==> config.mk <==
export PLATFORM = asap7
export DESIGN_NAME = instruction_fetch
export DESIGN_NICKNAME = d
export VERILOG_FILES = /design/src/rtl/instruction_fetch.sv
export SDC_FILE = /design/constraint.sdc
export NUM_CORES = 1
export LEC_CHECK = 0
export ABC_AREA = 1
export BUFFER_PORTS_ARGS = -buffer_cell BUFx2_ASAP7_75t_R
export CELL_PAD_IN_SITES_DETAIL_PLACEMENT = 1
export CELL_PAD_IN_SITES_GLOBAL_PLACEMENT = 2
export CORE_MARGIN = 1
export CORE_UTILIZATION = 42
export CORNER = WC
export CTS_BUF_LIST = BUFx4_ASAP7_75t_R
export DETAILED_ROUTE_END_ITERATION = 16
export GPL_TIMING_DRIVEN = 0
export MAX_ROUTING_LAYER = M5
export PLACE_DENSITY = 0.95
export SKIP_LAST_GASP = 1
export SLEW_MARGIN = 20
export SYNTH_ARGS = -nofsm -noshare
export SYNTH_HDL_FRONTEND = slang
export SYNTH_SLANG_ARGS = --single-unit
==> constraint.sdc <==
# times in ps, capacitances in fF
create_clock -name clk_i -period 1585 [get_ports clk_i]
set_clock_uncertainty 10 [all_clocks]
set_input_delay 237.75 -clock clk_i [delete_from_list [all_inputs] [get_ports clk_i]]
set_output_delay 237.75 -clock clk_i [all_outputs]
set_load 3 [all_outputs]
==> src/rtl/instruction_fetch.sv <==
// Fetch stage: one outstanding imem request, IF/ID output register with a one-entry skid buffer.
// Optional misaligned-PC trap delivery enabled by defining FETCH_MISALIGN_TRAP_EN.
module instruction_fetch #(
  parameter int unsigned width_p      = 32,
  parameter int unsigned inst_width_p = 32
) (
  input  logic                    clk_i,
  input  logic                    rst_i,
  input  logic [width_p-1:0]      pc_i,
  input  logic                    flush_i,
  input  logic                    stall_i,
  output logic                    pc_stall_o,
  output logic                    imem_req_valid_o,
  input  logic                    imem_req_ready_i,
  output logic [width_p-1:0]      imem_addr_o,
  input  logic                    imem_resp_valid_i,
  input  logic [inst_width_p-1:0] imem_resp_data_i,
  output logic                    inst_valid_o,
  output logic [inst_width_p-1:0] inst_o,
`ifdef FETCH_MISALIGN_TRAP_EN
  output logic [width_p-1:0]      inst_pc_o,
  output logic                    inst_misaligned_o
`else
  output logic [width_p-1:0]      inst_pc_o
`endif
);

  typedef enum logic [1:0] {
    REQ  = 2'd0,
    WAIT = 2'd1,
    DROP = 2'd2
  } state_e;

  state_e                  state_q, state_d;
  logic [width_p-1:0]      req_pc_q, req_pc_d;
  logic                    inst_valid_q, inst_valid_d;
  logic [inst_width_p-1:0] inst_q, inst_d;
  logic [width_p-1:0]      inst_pc_q, inst_pc_d;
  logic                    skid_valid_q, skid_valid_d;
  logic [inst_width_p-1:0] skid_inst_q, skid_inst_d;
  logic [width_p-1:0]      skid_pc_q, skid_pc_d;

  logic                    req_ok;
  logic                    req_valid;
  logic                    hs;
  logic                    advance;
  logic                    del_valid;
  logic [inst_width_p-1:0] del_inst;
  logic [width_p-1:0]      del_pc;

`ifdef FETCH_MISALIGN_TRAP_EN
  localparam logic [inst_width_p-1:0] nop_inst = inst_width_p'(32'h0000_0013);
  logic misaligned_req;
  logic del_mis;
  logic mis_q, mis_d;
  logic skid_mis_q, skid_mis_d;
`endif

  // Request issue and the entry delivered this cycle (memory response or trap NOP).
  always_comb begin
    req_ok    = (state_q == REQ) && !skid_valid_q && !flush_i;
    del_valid = (state_q == WAIT) && imem_resp_valid_i && !flush_i;
    del_inst  = imem_resp_data_i;
    del_pc    = req_pc_q;
`ifdef FETCH_MISALIGN_TRAP_EN
    misaligned_req = (pc_i[1:0] != 2'b00);
    req_valid      = req_ok && !misaligned_req;
    del_mis        = 1'b0;
    if (req_ok && misaligned_req) begin
      del_valid = 1'b1;
      del_inst  = nop_inst;
      del_pc    = pc_i;
      del_mis   = 1'b1;
    end
    hs      = req_valid && imem_req_ready_i;
    advance = hs || (req_ok && misaligned_req);
`else
    req_valid = req_ok;
    hs        = req_valid && imem_req_ready_i;
    advance   = hs;
`endif
  end

  // Next state, output register and skid buffer.
  always_comb begin
    state_d      = state_q;
    req_pc_d     = req_pc_q;
    inst_valid_d = inst_valid_q;
    inst_d       = inst_q;
    inst_pc_d    = inst_pc_q;
    skid_valid_d = skid_valid_q;
    skid_inst_d  = skid_inst_q;
    skid_pc_d    = skid_pc_q;
`ifdef FETCH_MISALIGN_TRAP_EN
    mis_d      = mis_q;
    skid_mis_d = skid_mis_q;
`endif

    case (state_q)
      REQ: begin
        if (hs) begin
          state_d  = WAIT;
          req_pc_d = pc_i;
        end
      end
      WAIT: begin
        if (flush_i) begin
          state_d = imem_resp_valid_i ? REQ : DROP;
        end else if (imem_resp_valid_i) begin
          state_d = REQ;
        end
      end
      DROP: begin
        // A flush without the outstanding response keeps waiting to discard it.
        if (imem_resp_valid_i) begin
          state_d = REQ;
        end
      end
      default: state_d = REQ;
    endcase

    if (flush_i) begin
      inst_valid_d = 1'b0;
      skid_valid_d = 1'b0;
    end else if (!inst_valid_q || !stall_i) begin
      if (skid_valid_q) begin
        inst_valid_d = 1'b1;
        inst_d       = skid_inst_q;
        inst_pc_d    = skid_pc_q;
        skid_valid_d = 1'b0;
`ifdef FETCH_MISALIGN_TRAP_EN
        mis_d = skid_mis_q;
`endif
      end else if (del_valid) begin
        inst_valid_d = 1'b1;
        inst_d       = del_inst;
        inst_pc_d    = del_pc;
`ifdef FETCH_MISALIGN_TRAP_EN
        mis_d = del_mis;
`endif
      end else begin
        inst_valid_d = 1'b0;
      end
    end else if (del_valid) begin
      skid_valid_d = 1'b1;
      skid_inst_d  = del_inst;
      skid_pc_d    = del_pc;
`ifdef FETCH_MISALIGN_TRAP_EN
      skid_mis_d = del_mis;
`endif
    end
  end

  always_ff @(posedge clk_i or posedge rst_i) begin
    if (rst_i) begin
      state_q      <= REQ;
      req_pc_q     <= '0;
      inst_valid_q <= 1'b0;
      inst_q       <= '0;
      inst_pc_q    <= '0;
      skid_valid_q <= 1'b0;
      skid_inst_q  <= '0;
      skid_pc_q    <= '0;
`ifdef FETCH_MISALIGN_TRAP_EN
      mis_q        <= 1'b0;
      skid_mis_q   <= 1'b0;
`endif
    end else begin
      state_q      <= state_d;
      req_pc_q     <= req_pc_d;
      inst_valid_q <= inst_valid_d;
      inst_q       <= inst_d;
      inst_pc_q    <= inst_pc_d;
      skid_valid_q <= skid_valid_d;
      skid_inst_q  <= skid_inst_d;
      skid_pc_q    <= skid_pc_d;
`ifdef FETCH_MISALIGN_TRAP_EN
      mis_q        <= mis_d;
      skid_mis_q   <= skid_mis_d;
`endif
    end
  end

  assign imem_req_valid_o = req_valid;
  assign imem_addr_o      = {pc_i[width_p-1:2], 2'b00};
  assign pc_stall_o       = !advance;
  assign inst_valid_o     = inst_valid_q;
  assign inst_o           = inst_q;
  assign inst_pc_o        = inst_pc_q;
`ifdef FETCH_MISALIGN_TRAP_EN
  assign inst_misaligned_o = mis_q;
`endif

endmodule

Word level (Yosys, flattened, before mapping). Cells that the tools add are included.

Equal/unequal tests: 3. Mux-type cells: 16. Bitwise logic cells: 2. Reductions and logical operators: 18.

Operator list (number): two-way mux 32 bit (4); two-way mux 2 bit (4); two-way mux 1 bit (7); one-hot mux 2 bit (3 select lines) (1); AND reduction 3 bit (2); logical AND 1 bit (5); zero test 1 bit (5); nonzero test 2 bit (2); nonzero test 3 bit (1); equality test 2 x 1 -> 1 bit, second input constant (1); equality test 2 bit, second input constant (1); zero test 2 bit (1); inequality test 2 bit, second input constant (1); inverter 1 bit (2); AND reduction 2 bit (1); logical OR 1 bit (1).

Register bits after elaboration: 164. Output and inout bits: 99. Word-level logic and storage cells: 47.

Depth between registers and ports, before layout. Gate-level depths: netlist of the first run.

Depth after elaboration: 7. Mapped depth: 8. Mapped depth without buffers: 6.

Least setup slack after synthesis of the first run. Ideal clock, no wire load.

Path type: input port to output port. Start: input port flush_i. End: output port pc_stall_o. Data arrival time: 396.6 ps. Slack: 940.6 ps. Stages: 5. Path buffers: 1. Path through: NOR2x1 NAND2x2 INVx3 NAND2x2 BUFx6f.

Longest elaborated chain between the ends: 4.

Ends and longest elaborated chain: from (decl) (line 10) `input logic flush_i,`; zero test 1 bit (line 61) `req_ok = (state_q == REQ) && !skid_valid_q && !flush_i;`; logical AND 1 bit (line 61); net imem_req_valid_o (line 13) `output logic imem_req_valid_o,`; logical AND 1 bit (line 79) `hs = req_valid && imem_req_ready_i;`; zero test 1 bit (line 186) `assign pc_stall_o = !advance;`; to (decl) (line 12) `output logic pc_stall_o,`.

The timed path passes the listed nets, and every way through them passes these cells.

Worst setup path in the final report of the first run.
Start: register skid_valid_q. End: output port pc_stall_o.

Longest elaborated chain between the ends: 5.

Ends and longest elaborated chain: from (decl) (line 39) `logic skid_valid_q, skid_valid_d;`; from (signal assigned) (line 174) `skid_valid_q <= skid_valid_d;`; zero test 1 bit (line 61); logical AND 1 bit (2 in a row) (line 61); logical AND 1 bit (line 79); zero test 1 bit (line 186).

Every way passes these cells.

==> results.py, run 1 <==
metrics = {
    "timing": {
        "fmax_mhz": 1330,
        "rsz0062_at_grt": "no",
        "min_period_ps": 749,
        "slew_headroom": 0.617,
        "finalHoldViolations": 0,
        "holdWs_ps": 62.5,
        "setup_viol": 0,
        "worst_pin_slew_ps": 122,
        "period_share": 0.473,
        "setup_tns_ps": 0,
        "setup_ws_ps": 836,
        "maxSlewViolCount": 0,
    },
    "placed_design": {
        "dpl_cell_area_sq_um": 168,
        "hpwl_microns": 2410,
        "gp_congestion": 0.578,
        "io_buffer_count": 166,
        "dp.cells": 1538,
        "pre_cts_slack_ps": 844,
    },
    "floorplan": {
        "io_pins": 169,
        "rows": 68,
        "dieWidth_microns": 20.5,
        "die_h_microns": 20.5,
        "start_util": 0.423,
        "core_region_area_sq_um": 338,
        "dieArea_sq_um": 419,
    },
    "clocking": {
        "clock_sinks": 164,
        "cts_setup_buffers": 0,
        "clockRootBuffer": "BUFx4",
        "clockBufferDepth": 2,
        "cts_buffers": 17,
        "clk_latency_ps": 118,
        "path_clk_slew_ps": 42,
        "postCtsHoldBufs": 0,
        "htreeDepth": 4,
        "cts_tree": "done",
        "cts_resized": 0,
    },
    "worst_setup_path": {
        "cp-end-kind": "output pin",
        "criticalPathCategory": "flip-flop to output pin",
        "cp.arrival_ps": 502,
        "startpoint": "skid_valid_q",
        "endpoint": "pc_stall_o",
        "timing.rr.start": "state_q[1]",
        "timing.rr.end": "skid_inst_q[0]",
        "critPathLaunchType": "flip-flop",
        "cp_max_fo": 10,
        "rr_worst_depth": 6,
        "crit_required_ps": 1337,
        "r2r_slack_ps": 1147,
    },
    "hold_path": {
        "holdPathStages": 1,
        "hold_path_class": "flip-flop to flip-flop",
    },
    "synthesis": {
        "synth_comb_area_leader": "compound AO/OA/AOI/OAI gates",
        "synth-seq-area-share": 0.434,
        "synth_warnings": 1,
        "ys_types": 20,
        "syn_area_per_cell_sq_um": 0.134,
        "synth_compound_area_frac": 0.240,
        "synth-async-reset-ratio": 1.00,
        "synth_fa_ha_area_frac": 0,
        "ys_ff_latch": 164,
        "synth_simple_gate_area_share": 0.198,
        "syn-instance-count": 1066,
        "synth_xor_area_frac": 0,
        "syn-cell-area_sq_um": 143,
        "synth_top_flop_cell": "DFFASRHQNx1",
    },
    "power": {
        "switching_power_mw": 0.184,
        "combPwrFrac": 0.483,
        "p_per_area_nw_per_um2": 2390,
        "pwr-share-seq": 0.378,
        "ir_drop_uv": 604,
        "p_int_mw": 0.223,
        "finalPower_mw": 0.409,
        "leakage_nw": 1470,
        "power_switching_share": 0.450,
        "power.share.clock": 0.138,
    },
    "cells_and_area": {
        "final_common_cell": "OAI21x1",
        "register_area_sq_um": 62.2,
        "drive_gt1_frac": 0.222,
        "syn_to_final_growth_pct": 19.8,
        "final_util": 0.507,
        "final_cell_mix": "OAI21x1 (289), BUFx2 (256), INVx1 (230)",
        "multi_input_area_sq_um": 62.7,
        "antenna_cells": 0,
        "nets": 1491,
        "fillers": 2421,
        "fin_area_sq_um": 172,
        "final_cells": 1570,
    },
    "drt": {
        "wl_microns": 3130,
        "vias": 9897,
        "wl_per_cell_microns": 1.99,
        "drc": 0,
        "drt-initial-drc-count": 140,
        "viasPerCell": 6.30,
        "first_pass_iters": 4,
        "ant_nets": 0,
    },
    "run_status": {
        "status": "finished, final reports clean",
    },
    "grt": {
        "grt_pass1_wl_microns": 5020,
        "grt_max_degree": 31,
        "grt_usage": 0.124,
        "grt_pass1_vias": 9829,
        "grt-ovfl-total": 0,
    },
    "run": {
        "max-cap-violations": 0,
    },
}
==> cell families after synthesis <==
logic type,after synthesis
AND/OR/NAND/NOR,268
flip-flops,164
other,2
buffers and inverters,337
AO/OA/AOI/OAI,295
==> power by group through the flow <==
stage                     sequential [mW]  combinational, mW  clock [mW]
after floorplan                     0.156              0.158           0
after global placement              0.158              0.195           0
after detailed placement            0.158              0.199           0
after CTS                           0.155              0.200      0.0579
after global routing                0.157              0.210      0.0607
final                               0.155              0.198      0.0566
==> worst max-delay path, stage by stage, from the launching register on <==
cell	delay, ps
DFFASRHQNx1	99
BUFx6f	41
INVx5	21
NOR2x1	24
NAND2x2	38
INVx3	23
NAND2x2	42
BUFx6f	49
BUFx2	42
==> synthesized netlist by cell type, types with 2 or more instances <==
| cell | n | share of area |
|---|---|---|
| AOI21x1 | 3 | 0.0024 |
| BUFx2 | 90 | 0.046 |
| NAND3x1 | 65 | 0.073 |
| OAI21x1 | 289 | 0.24 |
| NAND2x1 | 194 | 0.12 |
| BUFx3 | 7 | 0.0043 |
| NAND2x2 | 3 | 0.0031 |
| DFFASRHQNx1 | 164 | 0.43 |
| AND2x2 | 2 | 0.0012 |
| INVx1 | 231 | 0.071 |
| BUFx6f | 4 | 0.0041 |
| NOR2x1 | 3 | 0.0018 |
| INVx2 | 3 | 0.0012 |
| OA21x2 | 2 | 0.0014 |
==> routing by layer <==
layer / vias up / wire length [microns] / global-route usage
M1: 3775 / - / -
M2: 5605 / 1200 / 0.212
M3: 406 / 1610 / 0.204
M4: 111 / 212 / 0.0235
M5: 0 / 107 / 0.0217
M6: 0 / 0 / -
M7: - / 0 / -
==> state kept, by name, indices dropped and copies added, names as in the netlist <==
| name | cells |
|---|---|
| skid_valid_q | 1 |
| inst_valid_o | 1 |
| inst_pc_o | 32 |
| del_pc | 32 |
| skid_inst_q | 32 |
| skid_pc_q | 32 |
| inst_o | 32 |
| state_q | 2 |
==> final cells by class <==
class                      count  share of cell area
clock buffer                  17              0.0101
inverter                     236              0.0612
tap                          136              0.0231
buffer                       101              0.0452
clock inverter                15             0.00901
tie                          166              0.0423
sequential                   164               0.362
multi-input combinational    563               0.366
timing repair buffer         172              0.0809
==> how the worst min path moves through the flow <==
stage               start             to  slack (ps)
5_1_grt        del_pc[16]  skid_pc_q[16]          65
2_1_floorplan   del_pc[0]   skid_pc_q[0]          69
4_1_cts        del_pc[21]  skid_pc_q[21]          62
3_5_place_dp   del_pc[20]  skid_pc_q[20]          71
6_report       del_pc[21]  skid_pc_q[21]          63
3_3_place_gp   del_pc[27]  skid_pc_q[27]          69
No activity file was read; power rests on OpenSTA's default activity.
==> inputs of run 2 (changes only) <==
--- a/config.mk
+++ b/config.mk
@@ -10,13 +10,13 @@
 export CELL_PAD_IN_SITES_DETAIL_PLACEMENT = 1
 export CELL_PAD_IN_SITES_GLOBAL_PLACEMENT = 2
 export CORE_MARGIN = 1
-export CORE_UTILIZATION = 42
+export CORE_UTILIZATION = 39
 export CORNER = WC
 export CTS_BUF_LIST = BUFx4_ASAP7_75t_R
 export DETAILED_ROUTE_END_ITERATION = 16
 export GPL_TIMING_DRIVEN = 0
 export MAX_ROUTING_LAYER = M5
-export PLACE_DENSITY = 0.95
+export PLACE_DENSITY = 0.9
 export SKIP_LAST_GASP = 1
 export SLEW_MARGIN = 20
 export SYNTH_ARGS = -nofsm -noshare
==> constraint.sdc (replaced) <==
# times in ps, capacitances in fF
create_clock -name clk_i -period 690 [get_ports clk_i]
set_clock_uncertainty 10 [all_clocks]
set_input_delay 103.5 -clock clk_i [delete_from_list [all_inputs] [get_ports clk_i]]
set_output_delay 103.5 -clock clk_i [all_outputs]
set_load 3 [all_outputs]
==> run 2 against run 1 <==
Compared with the run above:
- critical endpoint unchanged
- sequential power rose by 130%
- critical path depth did not move
- clock power rose by 120%
- flip-flop and latch count did not move
- largest cell class unchanged
- worst hold slack got worse by 44 ps
- critical path type unchanged
==> results.py, run 2 (synthesis results as in run 1) <==
metrics = {
    "timing": {
        "setup_tns_ps": 0,
        "min_period_ps": 619,
        "period_share": 0.897,
        "fmax_mhz": 1620,
        "setup_viol": 0,
        "rsz0062_at_grt": "no",
        "finalHoldViolations": 0,
        "worst_pin_slew_ps": 116,
        "maxSlewViolCount": 0,
        "slew_headroom": 0.638,
    },
    "drt": {
        "vias": 10000,
        "drt-initial-drc-count": 130,
        "wl_per_cell_microns": 1.99,
        "drc": 0,
        "viasPerCell": 6.12,
        "first_pass_iters": 4,
        "ant_nets": 0,
        "wl_microns": 3270,
    },
    "floorplan": {
        "die_h_microns": 21.2,
        "start_util": 0.396,
        "core_region_area_sq_um": 361,
        "dieArea_sq_um": 448,
        "io_pins": 169,
        "rows": 70,
        "dieWidth_microns": 21.2,
    },
    "cells_and_area": {
        "drive_gt1_frac": 0.256,
        "antenna_cells": 0,
        "final_cell_mix": "BUFx2 (322), OAI21x1 (289), INVx1 (230)",
        "nets": 1556,
        "final_common_cell": "BUFx2",
        "syn_to_final_growth_pct": 22.8,
    },
    "worst_setup_path": {
        "crit_required_ps": 577,
        "critPathLaunchType": "flip-flop",
        "rr_worst_depth": 6,
        "cp_max_fo": 10,
        "criticalPathCategory": "flip-flop to output pin",
        "cp.arrival_ps": 505,
        "timing.rr.end": "skid_pc_q[4]",
        "cp-end-kind": "output pin",
        "timing.rr.start": "state_q[1]",
        "r2r_slack_ps": 256,
    },
    "run_status": {
        "status": "finished, final reports clean",
    },
    "clocking": {
        "clock_sinks": 164,
        "clockBufferDepth": 2,
        "cts_tree": "done",
        "cts_setup_buffers": 0,
        "clockRootBuffer": "BUFx4",
        "postCtsHoldBufs": 56,
        "htreeDepth": 4,
        "cts_resized": 0,
        "cts_buffers": 17,
        "path_clk_slew_ps": 42,
        "clk_latency_ps": 117,
    },
    "power": {
        "leakage_nw": 1520,
        "switching_power_mw": 0.415,
        "ir_drop_uv": 1210,
        "pwr-share-seq": 0.380,
        "combPwrFrac": 0.488,
        "p_per_area_nw_per_um2": 5320,
        "finalPower_mw": 0.935,
        "power_switching_share": 0.444,
        "p_int_mw": 0.518,
        "power.share.clock": 0.132,
    },
    "run": {
        "max-cap-violations": 0,
    },
    "hold_path": {
        "min-delay-start": "imem_resp_valid_i",
        "holdPathEnd": "state_q[0]",
        "holdPathStages": 3,
        "hold_path_class": "primary input to flip-flop",
    },
    "grt": {
        "grt_pass1_wl_microns": 5190,
        "grt_pass1_vias": 9971,
        "grt_max_degree": 33,
        "grt_usage": 0.118,
        "grt-ovfl-total": 0,
    },
    "placed_design": {
        "hpwl_microns": 2430,
        "io_buffer_count": 166,
        "gp_congestion": 0.576,
    },
}
run 2: cell types whose count changed in the layout (fill, tap and decap cells not counted), sizes merged:
cell and delta:
CKINVDC -1, INV -2, BUF +68
run 2: how the worst max path moves through the flow:
stage | to | start | slack [ps] | cells after the start
after floorplan | del_pc[0] | rst_i | 197 | 1
after global placement | inst_o[8] | rst_i | 18 | 2
after detailed placement | pc_stall_o | skid_valid_q | 205 | 8
after CTS | pc_stall_o | skid_valid_q | 66 | 8
after global routing | pc_stall_o | skid_valid_q | 41 | 8
final | pc_stall_o | skid_valid_q | 71 | 8
run 2: through the flow:
step           area [sq um]  worst slack (ps)  utilization  std cells  hold WS, ps
2_1_floorplan           150               197            -       1230         68.8
3_3_place_gp            167              18.0        0.461       1536         69.3
3_5_place_dp            168               205        0.466       1541         70.7
4_1_cts                 175              66.2        0.485       1629        0.611
5_1_grt                 176              40.6        0.487       1639         7.90
6_report                176              71.2        0.487       1639         18.7
run 2: area by class of cell:
class	instances	area, sq um
well taps	140	4.08
clock inverters	12	0.816
repair buffers	237	18.5
flip-flops and latches	164	62.2
clock buffers	20	2.04
plain buffers	101	7.76
tie cells	166	7.26
multi-input cells	563	62.7
fillers	2542	185
inverters	236	10.5
run 2: routing by layer:
metal / vias up / routed length [microns] / share of wire / global-route usage
M4: 122 / 191 / 0.058 / 0.0220
M3: 356 / 1660 / 0.51 / 0.188
M2: 5643 / 1300 / 0.40 / 0.205
M5: 0 / 114 / 0.035 / 0.0269
M6: 0 / 0 / 0 / -
M1: 3905 / - / - / -
M7: - / 0 / 0 / -
run 2: power by group through the flow:
stage	logic, mW	clock network (mW)	registers, mW
final	0.457	0.124	0.355
after global routing	0.487	0.133	0.360
after CTS	0.463	0.126	0.356
after detailed placement	0.457	0	0.362
after global placement	0.448	0	0.362
after floorplan	0.361	0	0.358
run 2: worst max-delay path, stage by stage (launching register included):
cell and delay (ps):
DFFASRHQNx1 99, BUFx6f 42, INVx5 21, NOR2x1 24, NAND2x2 37, INVx3 22
NAND2x2 42, BUFx6f 50, BUFx2 43
==> inputs of run 3 (changes only) <==
--- a/config.mk
+++ b/config.mk
@@ -8,9 +8,9 @@
 export ABC_AREA = 1
 export BUFFER_PORTS_ARGS = -buffer_cell BUFx2_ASAP7_75t_R
 export CELL_PAD_IN_SITES_DETAIL_PLACEMENT = 1
-export CELL_PAD_IN_SITES_GLOBAL_PLACEMENT = 2
+export CELL_PAD_IN_SITES_GLOBAL_PLACEMENT = 1
 export CORE_MARGIN = 1
-export CORE_UTILIZATION = 39
+export CORE_UTILIZATION = 47
 export CORNER = WC
 export CTS_BUF_LIST = BUFx4_ASAP7_75t_R
 export DETAILED_ROUTE_END_ITERATION = 16
==> run 3 against run 2 <==
Compared with the run above:
- count of clock-buffer cells in the layout shrank 1
- register-to-register slack gained 2 ps
- via count grew 1.2%
- global-route usage grew 1.7 points
- fmax is essentially flat
- die area shrank 15%
- cell area shrank 0.90%
- highest routed layer unchanged
==> results.py, run 3 (synthesis results as in run 1) <==
metrics = {
    "run_status": {
        "status": "finished, final reports clean",
    },
    "worst_setup_path": {
        "critPathTopFamily": "buffers and inverters",
        "crit_chain": "BUFx6f -> INVx5 -> NOR2x1 -> NAND2x2 -> INVx3 -> NAND2x2 -> BUFx6f -> BUFx2",
        "cp_max_fo": 10,
        "critPathBufInv": 5,
        "cp.arrival_ps": 505,
        "startpoint": "skid_valid_q",
        "criticalPathCategory": "flip-flop to output pin",
        "critPathSlowestCell": "DFFASRHQNx1",
        "max_stage_delay_ps": 99,
        "critPathLaunchType": "flip-flop",
        "timing.rr.start": "state_q[1]",
        "cp-end-kind": "output pin",
        "crit_required_ps": 577,
    },
    "drt": {
        "first_pass_iters": 4,
        "wl_microns": 3200,
        "wl_per_cell_microns": 1.99,
        "drt-initial-drc-count": 149,
        "vias": 10100,
        "drc": 0,
        "viasPerCell": 6.31,
        "ant_nets": 0,
    },
    "grt": {
        "grt-ovfl-total": 0,
        "grt_max_degree": 43,
        "use_m4": 0.0231,
        "grt-busiest-layer": "M3",
        "use_m3": 0.227,
        "grt_pass1_wl_microns": 5070,
        "grt_pass1_vias": 9994,
        "grt_usage": 0.135,
        "m2_usage": 0.226,
    },
    "power": {
        "p_per_area_nw_per_um2": 5400,
        "power_switching_share": 0.449,
        "switching_power_mw": 0.423,
        "ir_drop_uv": 1370,
        "leakage_nw": 1500,
        "p_int_mw": 0.517,
        "power.share.clock": 0.135,
        "combPwrFrac": 0.487,
        "pwr-share-seq": 0.378,
    },
    "timing": {
        "setup_viol": 0,
        "worst_pin_slew_ps": 117,
        "setup_tns_ps": 0,
        "finalHoldViolations": 0,
        "period_share": 0.896,
        "slew_headroom": 0.635,
        "fmax_mhz": 1620,
        "rsz0062_at_grt": "no",
        "min_period_ps": 618,
        "holdWs_ps": 7.25,
        "maxSlewViolCount": 0,
    },
    "clocking": {
        "clk_latency_ps": 115,
        "clockRootBuffer": "BUFx4",
        "cts_resized": 0,
        "clockBufferDepth": 2,
        "cts_setup_buffers": 0,
        "postCtsHoldBufs": 24,
        "cts_tree": "done",
        "cts_buffers": 17,
        "path_clk_slew_ps": 41,
        "htreeDepth": 4,
        "clock_sinks": 164,
    },
    "cells_and_area": {
        "nets": 1537,
        "syn_to_final_growth_pct": 21.7,
        "final_common_cell": "BUFx2",
        "final_cell_mix": "BUFx2 (304), OAI21x1 (289), INVx1 (230)",
        "drive_gt1_frac": 0.245,
        "antenna_cells": 0,
    },
    "placed_design": {
        "io_buffer_count": 166,
        "hpwl_microns": 2380,
        "gp_congestion": 0.591,
    },
    "floorplan": {
        "io_pins": 169,
        "start_util": 0.477,
        "dieWidth_microns": 19.5,
        "dieArea_sq_um": 378,
        "rows": 64,
        "core_region_area_sq_um": 300,
        "die_h_microns": 19.5,
    },
    "hold_path": {
        "min-delay-start": "imem_resp_data_i[27]",
        "hold_path_class": "primary input to flip-flop",
    },
    "run": {
        "max-cap-violations": 0,
    },
}
## run 3: final cells by class
type | instances | area (sq um)
Inverter | 236 | 10.5
Sequential cell | 164 | 62.2
Fill cell | 2265 | 126
Buffer | 101 | 7.76
Multi-Input combinational cell | 563 | 62.7
Timing Repair Buffer | 218 | 17.0
Clock inverter | 12 | 1.21
Clock buffer | 19 | 1.94
Tap cell | 128 | 3.73
Tie cell | 166 | 7.26
## run 3: stage by stage
stage	worst slack [ps]	util	power [mW]	std cells	instance area (sq um)
global route	47.4	0.580	0.981	1607	174
detailed placement	199	0.558	0.819	1528	168
CTS	66.2	0.574	0.944	1583	173
finish	71.8	0.580	0.942	1607	174
floorplan	197	-	0.719	1230	150
global placement	31.6	0.553	0.806	1524	166
## run 3: final timing paths
| kind | depth (start not counted) | end | slack (ps) |
|---|---|---|---|
| hold reg to reg | 1 | skid_pc_q[26] | 64 |
| hold / removal | 3 | skid_inst_q[27] | 7 |
| setup reg to reg | 6 | skid_pc_q[25] | 258 |
| max in group asynchronous | 5 | skid_pc_q[17] | 495 |
| setup / recovery | 8 | pc_stall_o | 72 |
| min in group asynchronous | 3 | inst_o[10] | 15 |
## run 3: routing by layer
| layer | vias to the layer above | routed length (microns) |
|---|---|---|
| M7 | - | 0 |
| M3 | 505 | 1690 |
| M4 | 103 | 263 |
| M1 | 3866 | - |
| M2 | 5668 | 1150 |
| M6 | 0 | 0 |
| M5 | 0 | 105 |
## run 3: worst min-delay path: stages
cell and delay, ps:
BUFx2 27, INVx1 16, OAI21x1 13
## run 3: power groups by stage
stage / Combinational, mW / Clock (mW) / Sequential (mW)
finish: 0.458 / 0.127 / 0.356
global route: 0.485 / 0.135 / 0.361
CTS: 0.459 / 0.128 / 0.357
detailed placement: 0.456 / 0 / 0.363
global placement: 0.445 / 0 / 0.361
floorplan: 0.361 / 0 / 0.358
